--- src/rtl/fwd_hazard_unit_pkg.sv ---
// Shared types and constants for the forwarding / load-use hazard unit.
// Holds the zero-register number, operand-select encodings and the pipeline slot record.
package hazard_pkg;

    localparam logic [4:0] ZERO_REG = 5'd31;

    localparam logic [1:0] FWD_RF  = 2'b00;
    localparam logic [1:0] FWD_EX  = 2'b01;
    localparam logic [1:0] FWD_MEM = 2'b10;

    typedef struct packed {
        logic [4:0] rd;
        logic       wr;
        logic       ld;
    } slot_t;

    localparam slot_t SLOT_BUBBLE = '{rd: 5'd0, wr: 1'b0, ld: 1'b0};

    // The younger producer (EX) wins over the older one (MEM).
    function automatic logic [1:0] fwd_sel(input logic used, input logic hit_ex,
                                           input logic hit_mem);
        logic [1:0] sel;
        sel = FWD_RF;
        if (used && hit_ex)
            sel = FWD_EX;
        else if (used && hit_mem)
            sel = FWD_MEM;
        return sel;
    endfunction

endpackage

--- src/rtl/fwd_hazard_unit_if.sv ---
// Decode-stage request and hazard/forwarding response bundle.
// master drives the decode fields, slave (the hazard unit) returns stall and selects.
interface fwd_hazard_unit_if;
    logic        id_valid;
    logic [4:0]  id_rn;
    logic [4:0]  id_rm;
    logic        id_rn_used;
    logic        id_rm_used;
    logic [4:0]  id_rd;
    logic        id_wr_en;
    logic        id_is_load;
    logic        flush;
    logic        stall;
    logic [1:0]  fwd_a;
    logic [1:0]  fwd_b;
    logic [15:0] stall_count;

    modport master (
        output id_valid, id_rn, id_rm, id_rn_used, id_rm_used,
               id_rd, id_wr_en, id_is_load, flush,
        input  stall, fwd_a, fwd_b, stall_count
    );

    modport slave (
        input  id_valid, id_rn, id_rm, id_rn_used, id_rm_used,
               id_rd, id_wr_en, id_is_load, flush,
        output stall, fwd_a, fwd_b, stall_count
    );
endinterface

--- src/rtl/fwd_hazard_unit_reg_match.sv ---
// Register-number comparator for one tracking slot against one source operand.
// The zero register never matches, so writes to it are never forwarded.
module reg_match #(
    parameter logic [4:0] ZERO_REG = 5'd31
) (
    input  logic [4:0] slot_rd,
    input  logic       slot_wr,
    input  logic [4:0] r,
    output logic       hit
);

    assign hit = slot_wr && (slot_rd == r) && (r != ZERO_REG);

endmodule

--- src/rtl/fwd_hazard_unit.sv ---
// Forwarding select and load-use stall generation for a 5-stage pipeline.
// Optional stall statistics counter built only when STALL_CNT_EN is defined.
module fwd_hazard_unit #(
    parameter logic [4:0] ZERO_REG = hazard_pkg::ZERO_REG
) (
    input  logic              clk,
    input  logic              reset_n,
    fwd_hazard_unit_if.slave  hif
);
    import hazard_pkg::slot_t;
    import hazard_pkg::SLOT_BUBBLE;
    import hazard_pkg::FWD_RF;
    import hazard_pkg::fwd_sel;

    slot_t ex_q;
    slot_t mem_q;
    logic  hit_ex_rn, hit_ex_rm, hit_mem_rn, hit_mem_rm;
    logic  stall;
    logic  [1:0] fwd_a, fwd_b;

    reg_match #(.ZERO_REG(ZERO_REG)) u_match_ex_rn (
        .slot_rd(ex_q.rd),  .slot_wr(ex_q.wr),  .r(hif.id_rn), .hit(hit_ex_rn)
    );
    reg_match #(.ZERO_REG(ZERO_REG)) u_match_ex_rm (
        .slot_rd(ex_q.rd),  .slot_wr(ex_q.wr),  .r(hif.id_rm), .hit(hit_ex_rm)
    );
    reg_match #(.ZERO_REG(ZERO_REG)) u_match_mem_rn (
        .slot_rd(mem_q.rd), .slot_wr(mem_q.wr), .r(hif.id_rn), .hit(hit_mem_rn)
    );
    reg_match #(.ZERO_REG(ZERO_REG)) u_match_mem_rm (
        .slot_rd(mem_q.rd), .slot_wr(mem_q.wr), .r(hif.id_rm), .hit(hit_mem_rm)
    );

    // A load in EX cannot supply data yet; flush outranks the stall.
    assign stall = hif.id_valid && !hif.flush && ex_q.ld &&
                   ((hif.id_rn_used && hit_ex_rn) || (hif.id_rm_used && hit_ex_rm));

    always_comb begin
        fwd_a = FWD_RF;
        fwd_b = FWD_RF;
        if (!stall) begin
            fwd_a = fwd_sel(hif.id_rn_used, hit_ex_rn, hit_mem_rn);
            fwd_b = fwd_sel(hif.id_rm_used, hit_ex_rm, hit_mem_rm);
        end
    end

    always_ff @(posedge clk or negedge reset_n) begin
        if (!reset_n) begin
            ex_q  <= SLOT_BUBBLE;
            mem_q <= SLOT_BUBBLE;
        end else begin
            mem_q <= ex_q;
            if (stall || hif.flush)
                ex_q <= SLOT_BUBBLE;
            else
                ex_q <= '{rd: hif.id_rd, wr: hif.id_valid & hif.id_wr_en, ld: hif.id_is_load};
        end
    end

    assign hif.stall = stall;
    assign hif.fwd_a = fwd_a;
    assign hif.fwd_b = fwd_b;

`ifdef STALL_CNT_EN
    logic [15:0] stall_cnt_q;

    always_ff @(posedge clk or negedge reset_n) begin
        if (!reset_n)
            stall_cnt_q <= 16'h0000;
        else if (stall && stall_cnt_q != 16'hFFFF)
            stall_cnt_q <= stall_cnt_q + 16'd1;
    end

    assign hif.stall_count = stall_cnt_q;
`else
    assign hif.stall_count = 16'h0000;
`endif

endmodule

--- src/flat_wrapper.sv ---
// flat-port wrapper written by rule: the top's interface ports become plain ports
module fwd_hazard_unit_flat import hazard_pkg::slot_t; import hazard_pkg::SLOT_BUBBLE; import hazard_pkg::FWD_RF; import hazard_pkg::fwd_sel;
#(
    parameter logic [4:0] ZERO_REG = hazard_pkg::ZERO_REG
)
  (clk, reset_n, hif_id_valid, hif_id_rn, hif_id_rm, hif_id_rn_used, hif_id_rm_used, hif_id_rd, hif_id_wr_en, hif_id_is_load, hif_flush, hif_stall, hif_fwd_a, hif_fwd_b, hif_stall_count);
  fwd_hazard_unit_if hif_i ();
  input  logic clk;
  input  logic reset_n;
  input wire logic [$bits(hif_i.id_valid)-1:0] hif_id_valid;
  input wire logic [$bits(hif_i.id_rn)-1:0] hif_id_rn;
  input wire logic [$bits(hif_i.id_rm)-1:0] hif_id_rm;
  input wire logic [$bits(hif_i.id_rn_used)-1:0] hif_id_rn_used;
  input wire logic [$bits(hif_i.id_rm_used)-1:0] hif_id_rm_used;
  input wire logic [$bits(hif_i.id_rd)-1:0] hif_id_rd;
  input wire logic [$bits(hif_i.id_wr_en)-1:0] hif_id_wr_en;
  input wire logic [$bits(hif_i.id_is_load)-1:0] hif_id_is_load;
  input wire logic [$bits(hif_i.flush)-1:0] hif_flush;
  output wire logic [$bits(hif_i.stall)-1:0] hif_stall;
  output wire logic [$bits(hif_i.fwd_a)-1:0] hif_fwd_a;
  output wire logic [$bits(hif_i.fwd_b)-1:0] hif_fwd_b;
  output wire logic [$bits(hif_i.stall_count)-1:0] hif_stall_count;
  assign hif_i.id_valid = hif_id_valid;
  assign hif_i.id_rn = hif_id_rn;
  assign hif_i.id_rm = hif_id_rm;
  assign hif_i.id_rn_used = hif_id_rn_used;
  assign hif_i.id_rm_used = hif_id_rm_used;
  assign hif_i.id_rd = hif_id_rd;
  assign hif_i.id_wr_en = hif_id_wr_en;
  assign hif_i.id_is_load = hif_id_is_load;
  assign hif_i.flush = hif_flush;
  assign hif_stall = hif_i.stall;
  assign hif_fwd_a = hif_i.fwd_a;
  assign hif_fwd_b = hif_i.fwd_b;
  assign hif_stall_count = hif_i.stall_count;
  fwd_hazard_unit #(.ZERO_REG(ZERO_REG)) u_core (.clk(clk), .reset_n(reset_n), .hif(hif_i));
endmodule
--- config.mk ---
export PLATFORM = ihp-sg13g2
export DESIGN_NAME = fwd_hazard_unit_flat
export DESIGN_NICKNAME = d
export VERILOG_FILES = /design/src/rtl/fwd_hazard_unit_pkg.sv /design/src/rtl/fwd_hazard_unit_if.sv /design/src/rtl/fwd_hazard_unit_reg_match.sv /design/src/rtl/fwd_hazard_unit.sv /design/src/flat_wrapper.sv
export SDC_FILE = /design/constraint.sdc
export NUM_CORES = 1
export LEC_CHECK = 0
export ABC_CLOCK_PERIOD_IN_PS = 1200
export BUFFER_PORTS_ARGS = -buffer_cell sg13g2_buf_1
export CORE_AREA = 20 20 83 86
export DETAILED_ROUTE_END_ITERATION = 16
export DIE_AREA = 0 0 103 106
export PLACE_DENSITY = 0.71
export SYNTH_ARGS = -nofsm -noshare
export SYNTH_HDL_FRONTEND = slang
export SYNTH_SLANG_ARGS = --single-unit
--- constraint.sdc ---
create_clock -name clk -period 1.2 [get_ports clk]
set_input_delay 0 -clock clk [delete_from_list [all_inputs] [get_ports clk]]
set_output_delay 0 -clock clk [all_outputs]
set_load 0.01 [all_outputs]
==> flow_metrics.tcl, run 1 <==
set metrics [dict create \
    outcome "complete, no violations" \
    dpl_worst_slack_ps 61.15 \
    drv_fanout 0 \
    antenna_left 0 \
    rows 16 \
    postPlaceCellArea_mm2 0.001638 \
    final_cells 125 \
    finClkSkew_ps 0.9908 \
    grtUsageTotal 0.04316 \
    die_w_um 103 \
    hold_violations 0 \
    crit_path_max_fanout 4 \
    netlist_instances 90 \
    io_pins 44 \
    min_period_ps 1126 \
    area_growth_pct 20.73 \
    final_cell_area_mm2 0.001733 \
    drc 0 \
    tritoncts "done" \
    maxSlewViolCount 0 \
    critPathRequiredTime_ps 1200 \
    p_sw_frac 0.1726 \
    htreeDepth 1 \
    coreArea_mm2 0.003774 \
    dpl.cell_count 118 \
    synth_cell_types 16 \
    power_frac_seq 0.721 \
    rsz0062_at_grt "no" \
    ys_ff_latch 13 \
    grt_overflow 0 \
    min_from "hif_id_rd[3]" \
    synth_seq_area_share 0.4437 \
    clkTransAtPathRegs_ps 70 \
    layout-drive-gt1-share 0.08800 \
    num_tap_cells 0 \
    p_leak_uw 0.1348 \
    port_buffers 27 \
    gp_congestion 0.5731 \
    start_util 0.3803 \
    antennaDiodeCount 0 \
    synthTopCellsByArea "dfrbpq_1, xor2_1, xnor2_1" \
    clockPowerShare 0.159 \
    timing.final.crit_share 0.9385 \
    yosys.area.top_type "dfrbpq_1" \
    finalSetupViolCount 0 \
    first_iter_violations 37 \
    grt_max_degree 9 \
    cts.path.max_buffers 2 \
    wl_metal3_um 1722 \
    intPower_uw 702.0 \
    routed-wl-metal4_um 19 \
    synth.avg_cell_area_um2 15.95 \
    cp-startpoint "u_core.ex_q[4]$_DFF_PN0_" \
    fin_tns_setup_ps 0 \
    drt_wl_total_um 3168 \
    wl_per_cell_um 25.34 \
    nets 149 \
    crit_path_end_kind "output pin" \
    die_h_um 106 \
    syn-cell-area_mm2 0.001435 \
    drt-metal2-wl_um 1426 \
    vias 653 \
    die-area_mm2 0.01092 \
    clock.fmax_ghz 0.8879 \
    drt_first_pass_iters 3 \
    clock_latency_ps 170 \
    worst_slack_ps 73.78 \
    hold_path.class "input port to register" \
    relSlewSlack 0.9178 \
    grt_pass1_wl_um 4932 \
    worstSetupStartpointType "register" \
    combPwrFrac 0.120 \
    worst_pin_slew_ps 206.0 \
    worst-setup-path-type "register to output pin" \
    r2r_start "u_core.ex_q[4]$_DFF_PN0_" \
    hpwl_um 2709 \
    ir_drop_uv 2494 \
    clockRootBuffer "buf_2" \
    numCtsBuffers 3 \
    grt_antenna_before_repair 0 \
    synthFlopType "dfrbpq_1" \
    p_sw_uw 146.5 \
    clock-sinks 13 \
    grt_pass1_vias 732 \
    cap_violations 0 \
    yosys_warnings 1 \
    power_density_mw_per_mm2 489.7 \
    via_per_inst 5.224 \
    crit_arrival_ps 1130 \
    synth_top_area_frac 0.4437 \
]
==> cells in the mapped netlist, drive strengths merged, types with 2 or more instances <==
master,number
and2,14
and4,2
buf,16
dfrbpq,13
nand2,2
nand3,2
nand4,4
nor2b,7
nor3,4
nor4,2
xnor2,9
xor2,11
==> worst max-delay path: stages (launching register included) <==
cell and delay, ps:
dfrbpq_1 210, xor2_1 100, nor4_1 160, and4_2 220, o21ai_1 120, inv_1 50, buf_1 90
==> routing by layer <==
metal | track usage | share of wire | vias up
Metal1 | - | - | 343
Metal2 | 0.1016 | 0.45 | 302
Metal3 | 0.07472 | 0.54 | 8
Metal4 | 0 | 0.0060 | 0
Metal5 | 0 | 0 | -
==> worst paths after layout <==
path,to,slack [ps],depth (start not counted)
setup reg to reg,u_core.ex_q[1]$_DFF_PN0_,90,6
hold reg to reg,u_core.mem_q[1]$_DFF_PN0_,240,0
min in group asynchronous,u_core.ex_q[3]$_DFF_PN0_,110,1
hold / removal,u_core.ex_q[5]$_DFF_PN0_,30,3
setup / recovery,hif_stall,70,6
max in group asynchronous,u_core.mem_q[5]$_DFF_PN0_,820,2
==> sequential cells by signal (all words and copies together), names as in the netlist <==
| name | cells |
|---|---|
| u_core.ex_q | 7 |
| u_core.mem_q | 6 |
==> layout make-up <==
| class | count | area, µm² |
|---|---|---|
| tie | 16 | 116.1 |
| fill | 232 | 2041 |
| multi-input combinational | 59 | 694.9 |
| inverter | 1 | 5.443 |
| sequential | 13 | 640.5 |
| clock inverter | 1 | 5.443 |
| clock buffer | 3 | 27.22 |
| timing repair buffer | 32 | 243.1 |
==> per-stage QoR <==
step | utilization | hold slack (ps) | total power, µW
2_1_floorplan | - | 90.47 | 683.9
3_3_place_gp | 0.4341 | 153.2 | 711.3
3_5_place_dp | 0.4341 | 155.8 | 715.1
4_1_cts | 0.4495 | 23.43 | 848.3
5_1_grt | 0.4591 | 21.55 | 882.3
6_report | 0.4591 | 32.09 | 848.6
==> placed cells by master (no fill, tap or decap) <==
| master | instances |
|---|---|
| xnor2_1 | 9 |
| nor3_2 | 2 |
| dfrbpq_1 | 11 |
| nor2b_1 | 7 |
| dfrbpq_2 | 2 |
| and3_1 | 1 |
| nand3_1 | 2 |
| nand4_1 | 4 |
| xor2_1 | 11 |
| and4_2 | 2 |
| inv_1 | 2 |
| dlygate4sd3_1 | 1 |
| nor3_1 | 2 |
| nand2_1 | 2 |
| o21ai_1 | 1 |
| tielo | 16 |
| nor4_2 | 1 |
| and2_1 | 14 |
| buf_2 | 4 |
| buf_1 | 30 |
| nor4_1 | 1 |
==> power groups by stage <==
stage	Sequential, µW	Clock, µW	Combinational [µW]
2_1_floorplan	619	0	64.5
3_3_place_gp	621	0	90.6
3_5_place_dp	621	0	94.2
4_1_cts	610	142	96.8
5_1_grt	611	157	114
6_report	612	135	102
==> logic make-up (layout without fill, tap and decap cells) <==
group | Yosys count | after routing | share of synthesized area
XOR/XNOR | 20 | 20 | 0.2023
AND/OR/NAND/NOR | 38 | 38 | 0.2579
buffers and inverters | 17 | 37 | 0.08470
flip-flops | 13 | 13 | 0.4437
AO/OA/AOI/OAI | 1 | 1 | 0.006321
other | 1 | 16 | 0.005057
==> repair_timing <==
action | 4_1_cts | 5_1_grt
hold buffers | 1 | 0
gates resized for setup | 0 | 5
pin swaps | 1 | 3
setup buffers | 2 | 1
endpoints found under the setup margin | 2 | 11
endpoints found under the hold margin | 1 | 0
Power figures use the tool's default switching activity.
==> run 2, diff against run 1 <==
--- a/config.mk
+++ b/config.mk
@@ -5,12 +5,14 @@
 export SDC_FILE = /design/constraint.sdc
 export NUM_CORES = 1
 export LEC_CHECK = 0
+export ABC_AREA = 1
 export ABC_CLOCK_PERIOD_IN_PS = 1200
 export BUFFER_PORTS_ARGS = -buffer_cell sg13g2_buf_1
 export CORE_AREA = 20 20 83 86
 export DETAILED_ROUTE_END_ITERATION = 16
 export DIE_AREA = 0 0 103 106
-export PLACE_DENSITY = 0.71
+export PLACE_DENSITY = 0.75
+export SLEW_MARGIN = 0
 export SYNTH_ARGS = -nofsm -noshare
 export SYNTH_HDL_FRONTEND = slang
 export SYNTH_SLANG_ARGS = --single-unit
==> flow_metrics.tcl, run 2 <==
set metrics [dict create \
    synth_seq_area_share 0.4016 \
    area_growth_pct 23.68 \
    synth_top_cells_by_count "nand2_1, buf_1, dfrbpq_1, nor2_1, nor2b_1" \
    grt_pass1_wl_um 5486 \
    worstSetupStartpointType "register" \
    tritoncts "done" \
    dpl.cell_count 148 \
    via_per_inst 4.781 \
    clockRootBuffer "buf_2" \
    start_util 0.4202 \
    htreeDepth 1 \
    clock_latency_ps 170 \
    reg.largest.list "u_core.ex_q (7), u_core.mem_q (6)" \
    die_w_um 103 \
    timing.final.crit_share 0.9156 \
    num_tap_cells 0 \
    die_h_um 106 \
    power_frac_seq 0.704 \
    layout-drive-gt1-share 0.1125 \
    relSlewSlack 0.9450 \
    worst-setup-path-type "register to output pin" \
    grt_overflow 0 \
    final_cell_area_mm2 0.001961 \
    cp-startpoint "u_core.ex_q[4]$_DFF_PN0_" \
    grt_pass1_vias 837 \
    finClkSkew_ps 0.1578 \
    p_leak_uw 0.1190 \
    drt_wl_total_um 3454 \
    hpwl_um 3005 \
    ys_ff_latch 13 \
    coreArea_mm2 0.003774 \
    yosysMostFrequentCell "nand2_1" \
    hold_path.class "input port to register" \
    largest_reg_flops 7 \
    intPower_uw 716.4 \
    routed-wl-metal4_um 32 \
    postPlaceCellArea_mm2 0.001789 \
    numCtsBuffers 3 \
    r2r_slack_ps 260 \
    cts.path.max_buffers 2 \
    dr.max_layer_used "Metal4" \
    rows 16 \
    final_cells 160 \
    r2r_cells 8 \
    drt_first_pass_iters 4 \
    nets 184 \
    outcome "complete, no violations" \
    r2r_start "u_core.ex_q[4]$_DFF_PN0_" \
    drt-metal2-wl_um 1919 \
    clkTransAtPathRegs_ps 70 \
    drv_fanout 0 \
    maxSlewViolCount 0 \
    drc 0 \
    synth.avg_cell_area_um2 13.21 \
    rsz0062_at_grt "no" \
    clock-sinks 13 \
    top_register "u_core.ex_q" \
    gp_congestion 0.5621 \
    p_sw_uw 159.1 \
    wl_metal3_um 1502 \
    clock.fmax_ghz 0.9102 \
    grt_max_degree 8 \
    hold_violations 0 \
    combPwrFrac 0.143 \
    whs_endpoint "u_core.ex_q[0]$_DFF_PN0_" \
    layout_commonest_cell "buf_1" \
    synth_cell_types 23 \
    wl_per_cell_um 21.59 \
    min_from "hif_flush" \
    clockPowerShare 0.152 \
    fin_tns_setup_ps 0 \
    finalSetupViolCount 0 \
    grt_antenna_before_repair 0 \
    layout_common_cells "buf_1, nand2_1, tielo" \
    first_iter_violations 45 \
    grtUsageTotal 0.04518 \
    die-area_mm2 0.01092 \
    cap_violations 0 \
    antennaDiodeCount 0 \
    synthTopCellsByArea "dfrbpq_1, nand2_1, buf_1" \
    synthFlopType "dfrbpq_1" \
    crit_path_end_kind "output pin" \
    ir_drop_uv 4910 \
    synth_top_area_frac 0.4016 \
    rr_endpoint "u_core.ex_q[6]$_DFF_PN0_" \
    holdPathStages 4 \
    port_buffers 27 \
    power_density_mw_per_mm2 446.4 \
    critPathRequiredTime_ps 1200 \
    p_sw_frac 0.1817 \
    io_pins 44 \
    crit_path_max_fanout 4 \
    netlist_instances 120 \
    min_period_ps 1099 \
    worst_pin_slew_ps 137.8 \
    crit_arrival_ps 1100 \
    vias 765 \
    syn-cell-area_mm2 0.001586 \
    yosys_warnings 1 \
    antenna_left 0 \
    yosys.area.top_type "dfrbpq_1" \
]
==> run 2: cell types whose count changed in the layout (fill, tap and decap cells not counted), sizes merged, moves of 5 or more <==
cell / before / now
nor2: 0 / 14
inv: 2 / 11
nand3: 2 / 7
and2: 14 / 1
dlygate4sd3: 1 / 8
nand2: 2 / 22
xor2: 11 / 3
==> run 2: worst max-delay path: stages, from the launching register on <==
cell and delay [ps]:
dfrbpq_1 240, xnor2_1 140, nand2_1 70, nor2_1 90, nand2_2 80, nand2_2 40, nand2_2 60, inv_2 60
nor2_1 60, buf_1 90
==> run 2: timing repair <==
| item | 4_1_cts | 5_1_grt |
|---|---|---|
| hold buffers | 8 | 0 |
| setup buffers | 0 | 0 |
| resized for setup | 0 | 5 |
| hold endpoints to repair | 7 | 0 |
| endpoints found under the setup margin | 0 | 2 |
==> run 2: cells by family after synthesis <==
| family | Yosys count | synth area share |
|---|---|---|
| AND/OR/NAND/NOR | 64 | 0.3536 |
| buffers and inverters | 26 | 0.1098 |
| flip-flops | 13 | 0.4016 |
| XOR/XNOR | 11 | 0.1007 |
| AO/OA/AOI/OAI | 5 | 0.02973 |
| other | 1 | 0.004577 |
==> run 2: through the flow <==
stage                     worst slack [ps]  hold slack [ps]  utilization  power [µW]
after floorplan                      402.3            90.13            -       695.3
after global placement               297.4            147.6       0.4740       727.8
after detailed placement             273.4            148.7       0.4740       730.5
after CTS                            97.24            69.83       0.5173       870.7
after global routing                 7.990            89.26       0.5197       908.3
final                                101.3            70.25       0.5197       875.6
==> run 2: worst max-delay path by stage <==
stage                                          end  slack, ps  cells after the start
final                                 hif_fwd_b[1]        100                      9
after global routing                  hif_fwd_b[1]          8                     10
after CTS                             hif_fwd_b[1]        100                      9
after detailed placement  u_core.ex_q[6]$_DFF_PN0_        270                      8
after global placement    u_core.ex_q[2]$_DFF_PN0_        300                      8
after floorplan           u_core.ex_q[0]$_DFF_PN0_        400                      8
==> run 2: layout make-up <==
class	count	area, µm²
fill	233	1813
multi-input combinational	80	767.5
clock inverter	1	5.443
tie	16	116.1
inverter	10	58.06
timing repair buffer	37	341.1
clock buffer	3	27.22
sequential	13	645.9
==> run 2: routing by layer <==
metal	up-vias	global-route usage
Metal4	0	0
Metal3	12	0.06781
Metal2	316	0.1209
Metal5	-	0
Metal1	437	-
==> run 2: power groups by stage <==
stage	registers, µW	logic [µW]	clock network (µW)
after CTS	613	122	136
after global placement	623	104	0
final	617	125	134
after global routing	617	140	151
after detailed placement	624	106	0
after floorplan	619	76.0	0
==> run 3, diff against run 2 <==
--- a/config.mk
+++ b/config.mk
@@ -5,13 +5,14 @@
 export SDC_FILE = /design/constraint.sdc
 export NUM_CORES = 1
 export LEC_CHECK = 0
-export ABC_AREA = 1
+export ABC_AREA = 0
 export ABC_CLOCK_PERIOD_IN_PS = 1200
 export BUFFER_PORTS_ARGS = -buffer_cell sg13g2_buf_1
 export CORE_AREA = 20 20 83 86
 export DETAILED_ROUTE_END_ITERATION = 16
 export DIE_AREA = 0 0 103 106
-export PLACE_DENSITY = 0.75
+export MAX_ROUTING_LAYER = Metal4
+export PLACE_DENSITY = 0.71
 export SLEW_MARGIN = 0
 export SYNTH_ARGS = -nofsm -noshare
 export SYNTH_HDL_FRONTEND = slang
==> flow_metrics.tcl, run 3 (same netlist as run 1, synthesis figures left out) <==
set metrics [dict create \
    ff_latch_area_um2 640.5 \
    vias 653 \
    crit_path_max_fanout 4 \
    worst-setup-path-type "register to output pin" \
    hold_path.class "input port to register" \
    fin_tns_setup_ps 0 \
    coreArea_mm2 0.003774 \
    finClkSkew_ps 1.195 \
    first_iter_violations 40 \
    relSlewSlack 0.9183 \
    wl_per_cell_um 25.53 \
    drt_first_pass_iters 3 \
    worstSetupStartpointType "register" \
    clkTransAtPathRegs_ps 70 \
    largest_reg_flops 7 \
    min_period_ps 1131 \
    outcome "complete, no violations" \
    die-area_mm2 0.01092 \
    dpl_worst_slack_ps 61.15 \
    nets 149 \
    fill_cells 232 \
    area_growth_pct 20.73 \
    gp_congestion 0.7160 \
    power_density_mw_per_mm2 489.7 \
    top_register "u_core.ex_q" \
    ir_drop_uv 2496 \
    htreeDepth 1 \
    hpwl_um 2709 \
    layout_common_cells "buf_1, tielo, and2_1" \
    critPathRequiredTime_ps 1200 \
    cap_violations 0 \
    die_w_um 103 \
    drc 0 \
    grt_overflow 0 \
    hold_ws_ps 32.56 \
    p_total_uw 848.5 \
    clock-sinks 13 \
    start_util 0.3803 \
    reg.largest.list "u_core.ex_q (7), u_core.mem_q (6)" \
    rows 16 \
    rsz0062_at_grt "no" \
    drv_fanout 0 \
    cts.path.max_buffers 2 \
    multi_input_area_um2 694.9 \
    combPwrFrac 0.120 \
    antennaDiodeCount 0 \
    num_tap_cells 0 \
    grtUsageTotal 0.06077 \
    via_per_inst 5.224 \
    grt_pass1_vias 740 \
    p_leak_uw 0.1348 \
    clockRootBuffer "buf_2" \
    finalSetupViolCount 0 \
    antenna_left 0 \
    worst_slack_ps 69.41 \
    timing.final.crit_share 0.9422 \
    hold_violations 0 \
    clockPowerShare 0.159 \
    tritoncts "done" \
    clock_latency_ps 170 \
    grt_pass1_wl_um 4960 \
    drt_wl_total_um 3191 \
    power_frac_seq 0.721 \
    clock.fmax_ghz 0.8845 \
    p_sw_frac 0.1725 \
    crit_arrival_ps 1130 \
    port_buffers 27 \
    layout_commonest_cell "buf_1" \
    numCtsBuffers 3 \
    fin_util 0.4591 \
    io_pins 44 \
    worst_pin_slew_ps 204.8 \
    grt_antenna_before_repair 0 \
    intPower_uw 702.0 \
    crit_path_end_kind "output pin" \
    p_sw_uw 146.3 \
    layout-drive-gt1-share 0.08800 \
    maxSlewViolCount 0 \
    die_h_um 106 \
    grt_max_degree 9 \
]
run 3: final cells by class:
| class | count | share of cell area |
|---|---|---|
| Clock buffer | 3 | 0.01571 |
| Clock inverter | 1 | 0.003141 |
| Inverter | 1 | 0.003141 |
| Multi-Input combinational cell | 59 | 0.4010 |
| Sequential cell | 13 | 0.3696 |
| Tie cell | 16 | 0.06702 |
| Timing Repair Buffer | 32 | 0.1403 |
run 3: final timing paths:
kind / start / endpoint / slack, ps / depth (start not counted)
setup / recovery: u_core.ex_q[4]$_DFF_PN0_ / hif_stall / 70 / 6
hold / removal: hif_id_rd[3] / u_core.ex_q[5]$_DFF_PN0_ / 30 / 3
setup reg to reg: u_core.ex_q[4]$_DFF_PN0_ / u_core.ex_q[1]$_DFF_PN0_ / 90 / 6
hold reg to reg: u_core.ex_q[5]$_DFF_PN0_ / u_core.mem_q[5]$_DFF_PN0_ / 240 / 0
max in group asynchronous: reset_n / u_core.mem_q[5]$_DFF_PN0_ / 820 / 2
min in group asynchronous: reset_n / u_core.ex_q[3]$_DFF_PN0_ / 110 / 1
run 3: worst max-delay path: stages, from the launching register on:
cell and delay [ps]:
dfrbpq_1 210, xor2_1 100, nor4_1 160, and4_2 230, o21ai_1 120, inv_1 50, buf_1 90
run 3: metrics by stage:
step                      instance area, µm²  std cells
after floorplan                         1544        105
after global placement                  1638        118
after detailed placement                1638        118
after CTS                               1696        124
after global routing                    1733        125
final                                   1733        125
run 3: power by group through the flow:
stage | Combinational, µW | Sequential (µW) | Clock, µW
floorplan | 64.5 | 619 | 0
global placement | 90.6 | 621 | 0
detailed placement | 94.2 | 621 | 0
CTS | 96.8 | 610 | 142
global route | 114 | 611 | 157
finish | 102 | 612 | 135
run 3: metal layers:
layer / vias to the layer above / GRT usage / wire length [µm]
Metal5: - / - / 0
Metal1: 344 / - / -
Metal3: 4 / 0.07472 / 1729
Metal2: 305 / 0.1021 / 1453
Metal4: 0 / 0 / 7
run 3: timing repair:
| item | 4_1_cts | 5_1_grt |
|---|---|---|
| hold buffers | 1 | 0 |
| endpoints found under the setup margin | 2 | 11 |
| gates cloned | 0 | 0 |
| pin swaps | 1 | 3 |
| hold endpoints to repair | 1 | 0 |
| setup buffers | 2 | 1 |
| resized for setup | 0 | 5 |
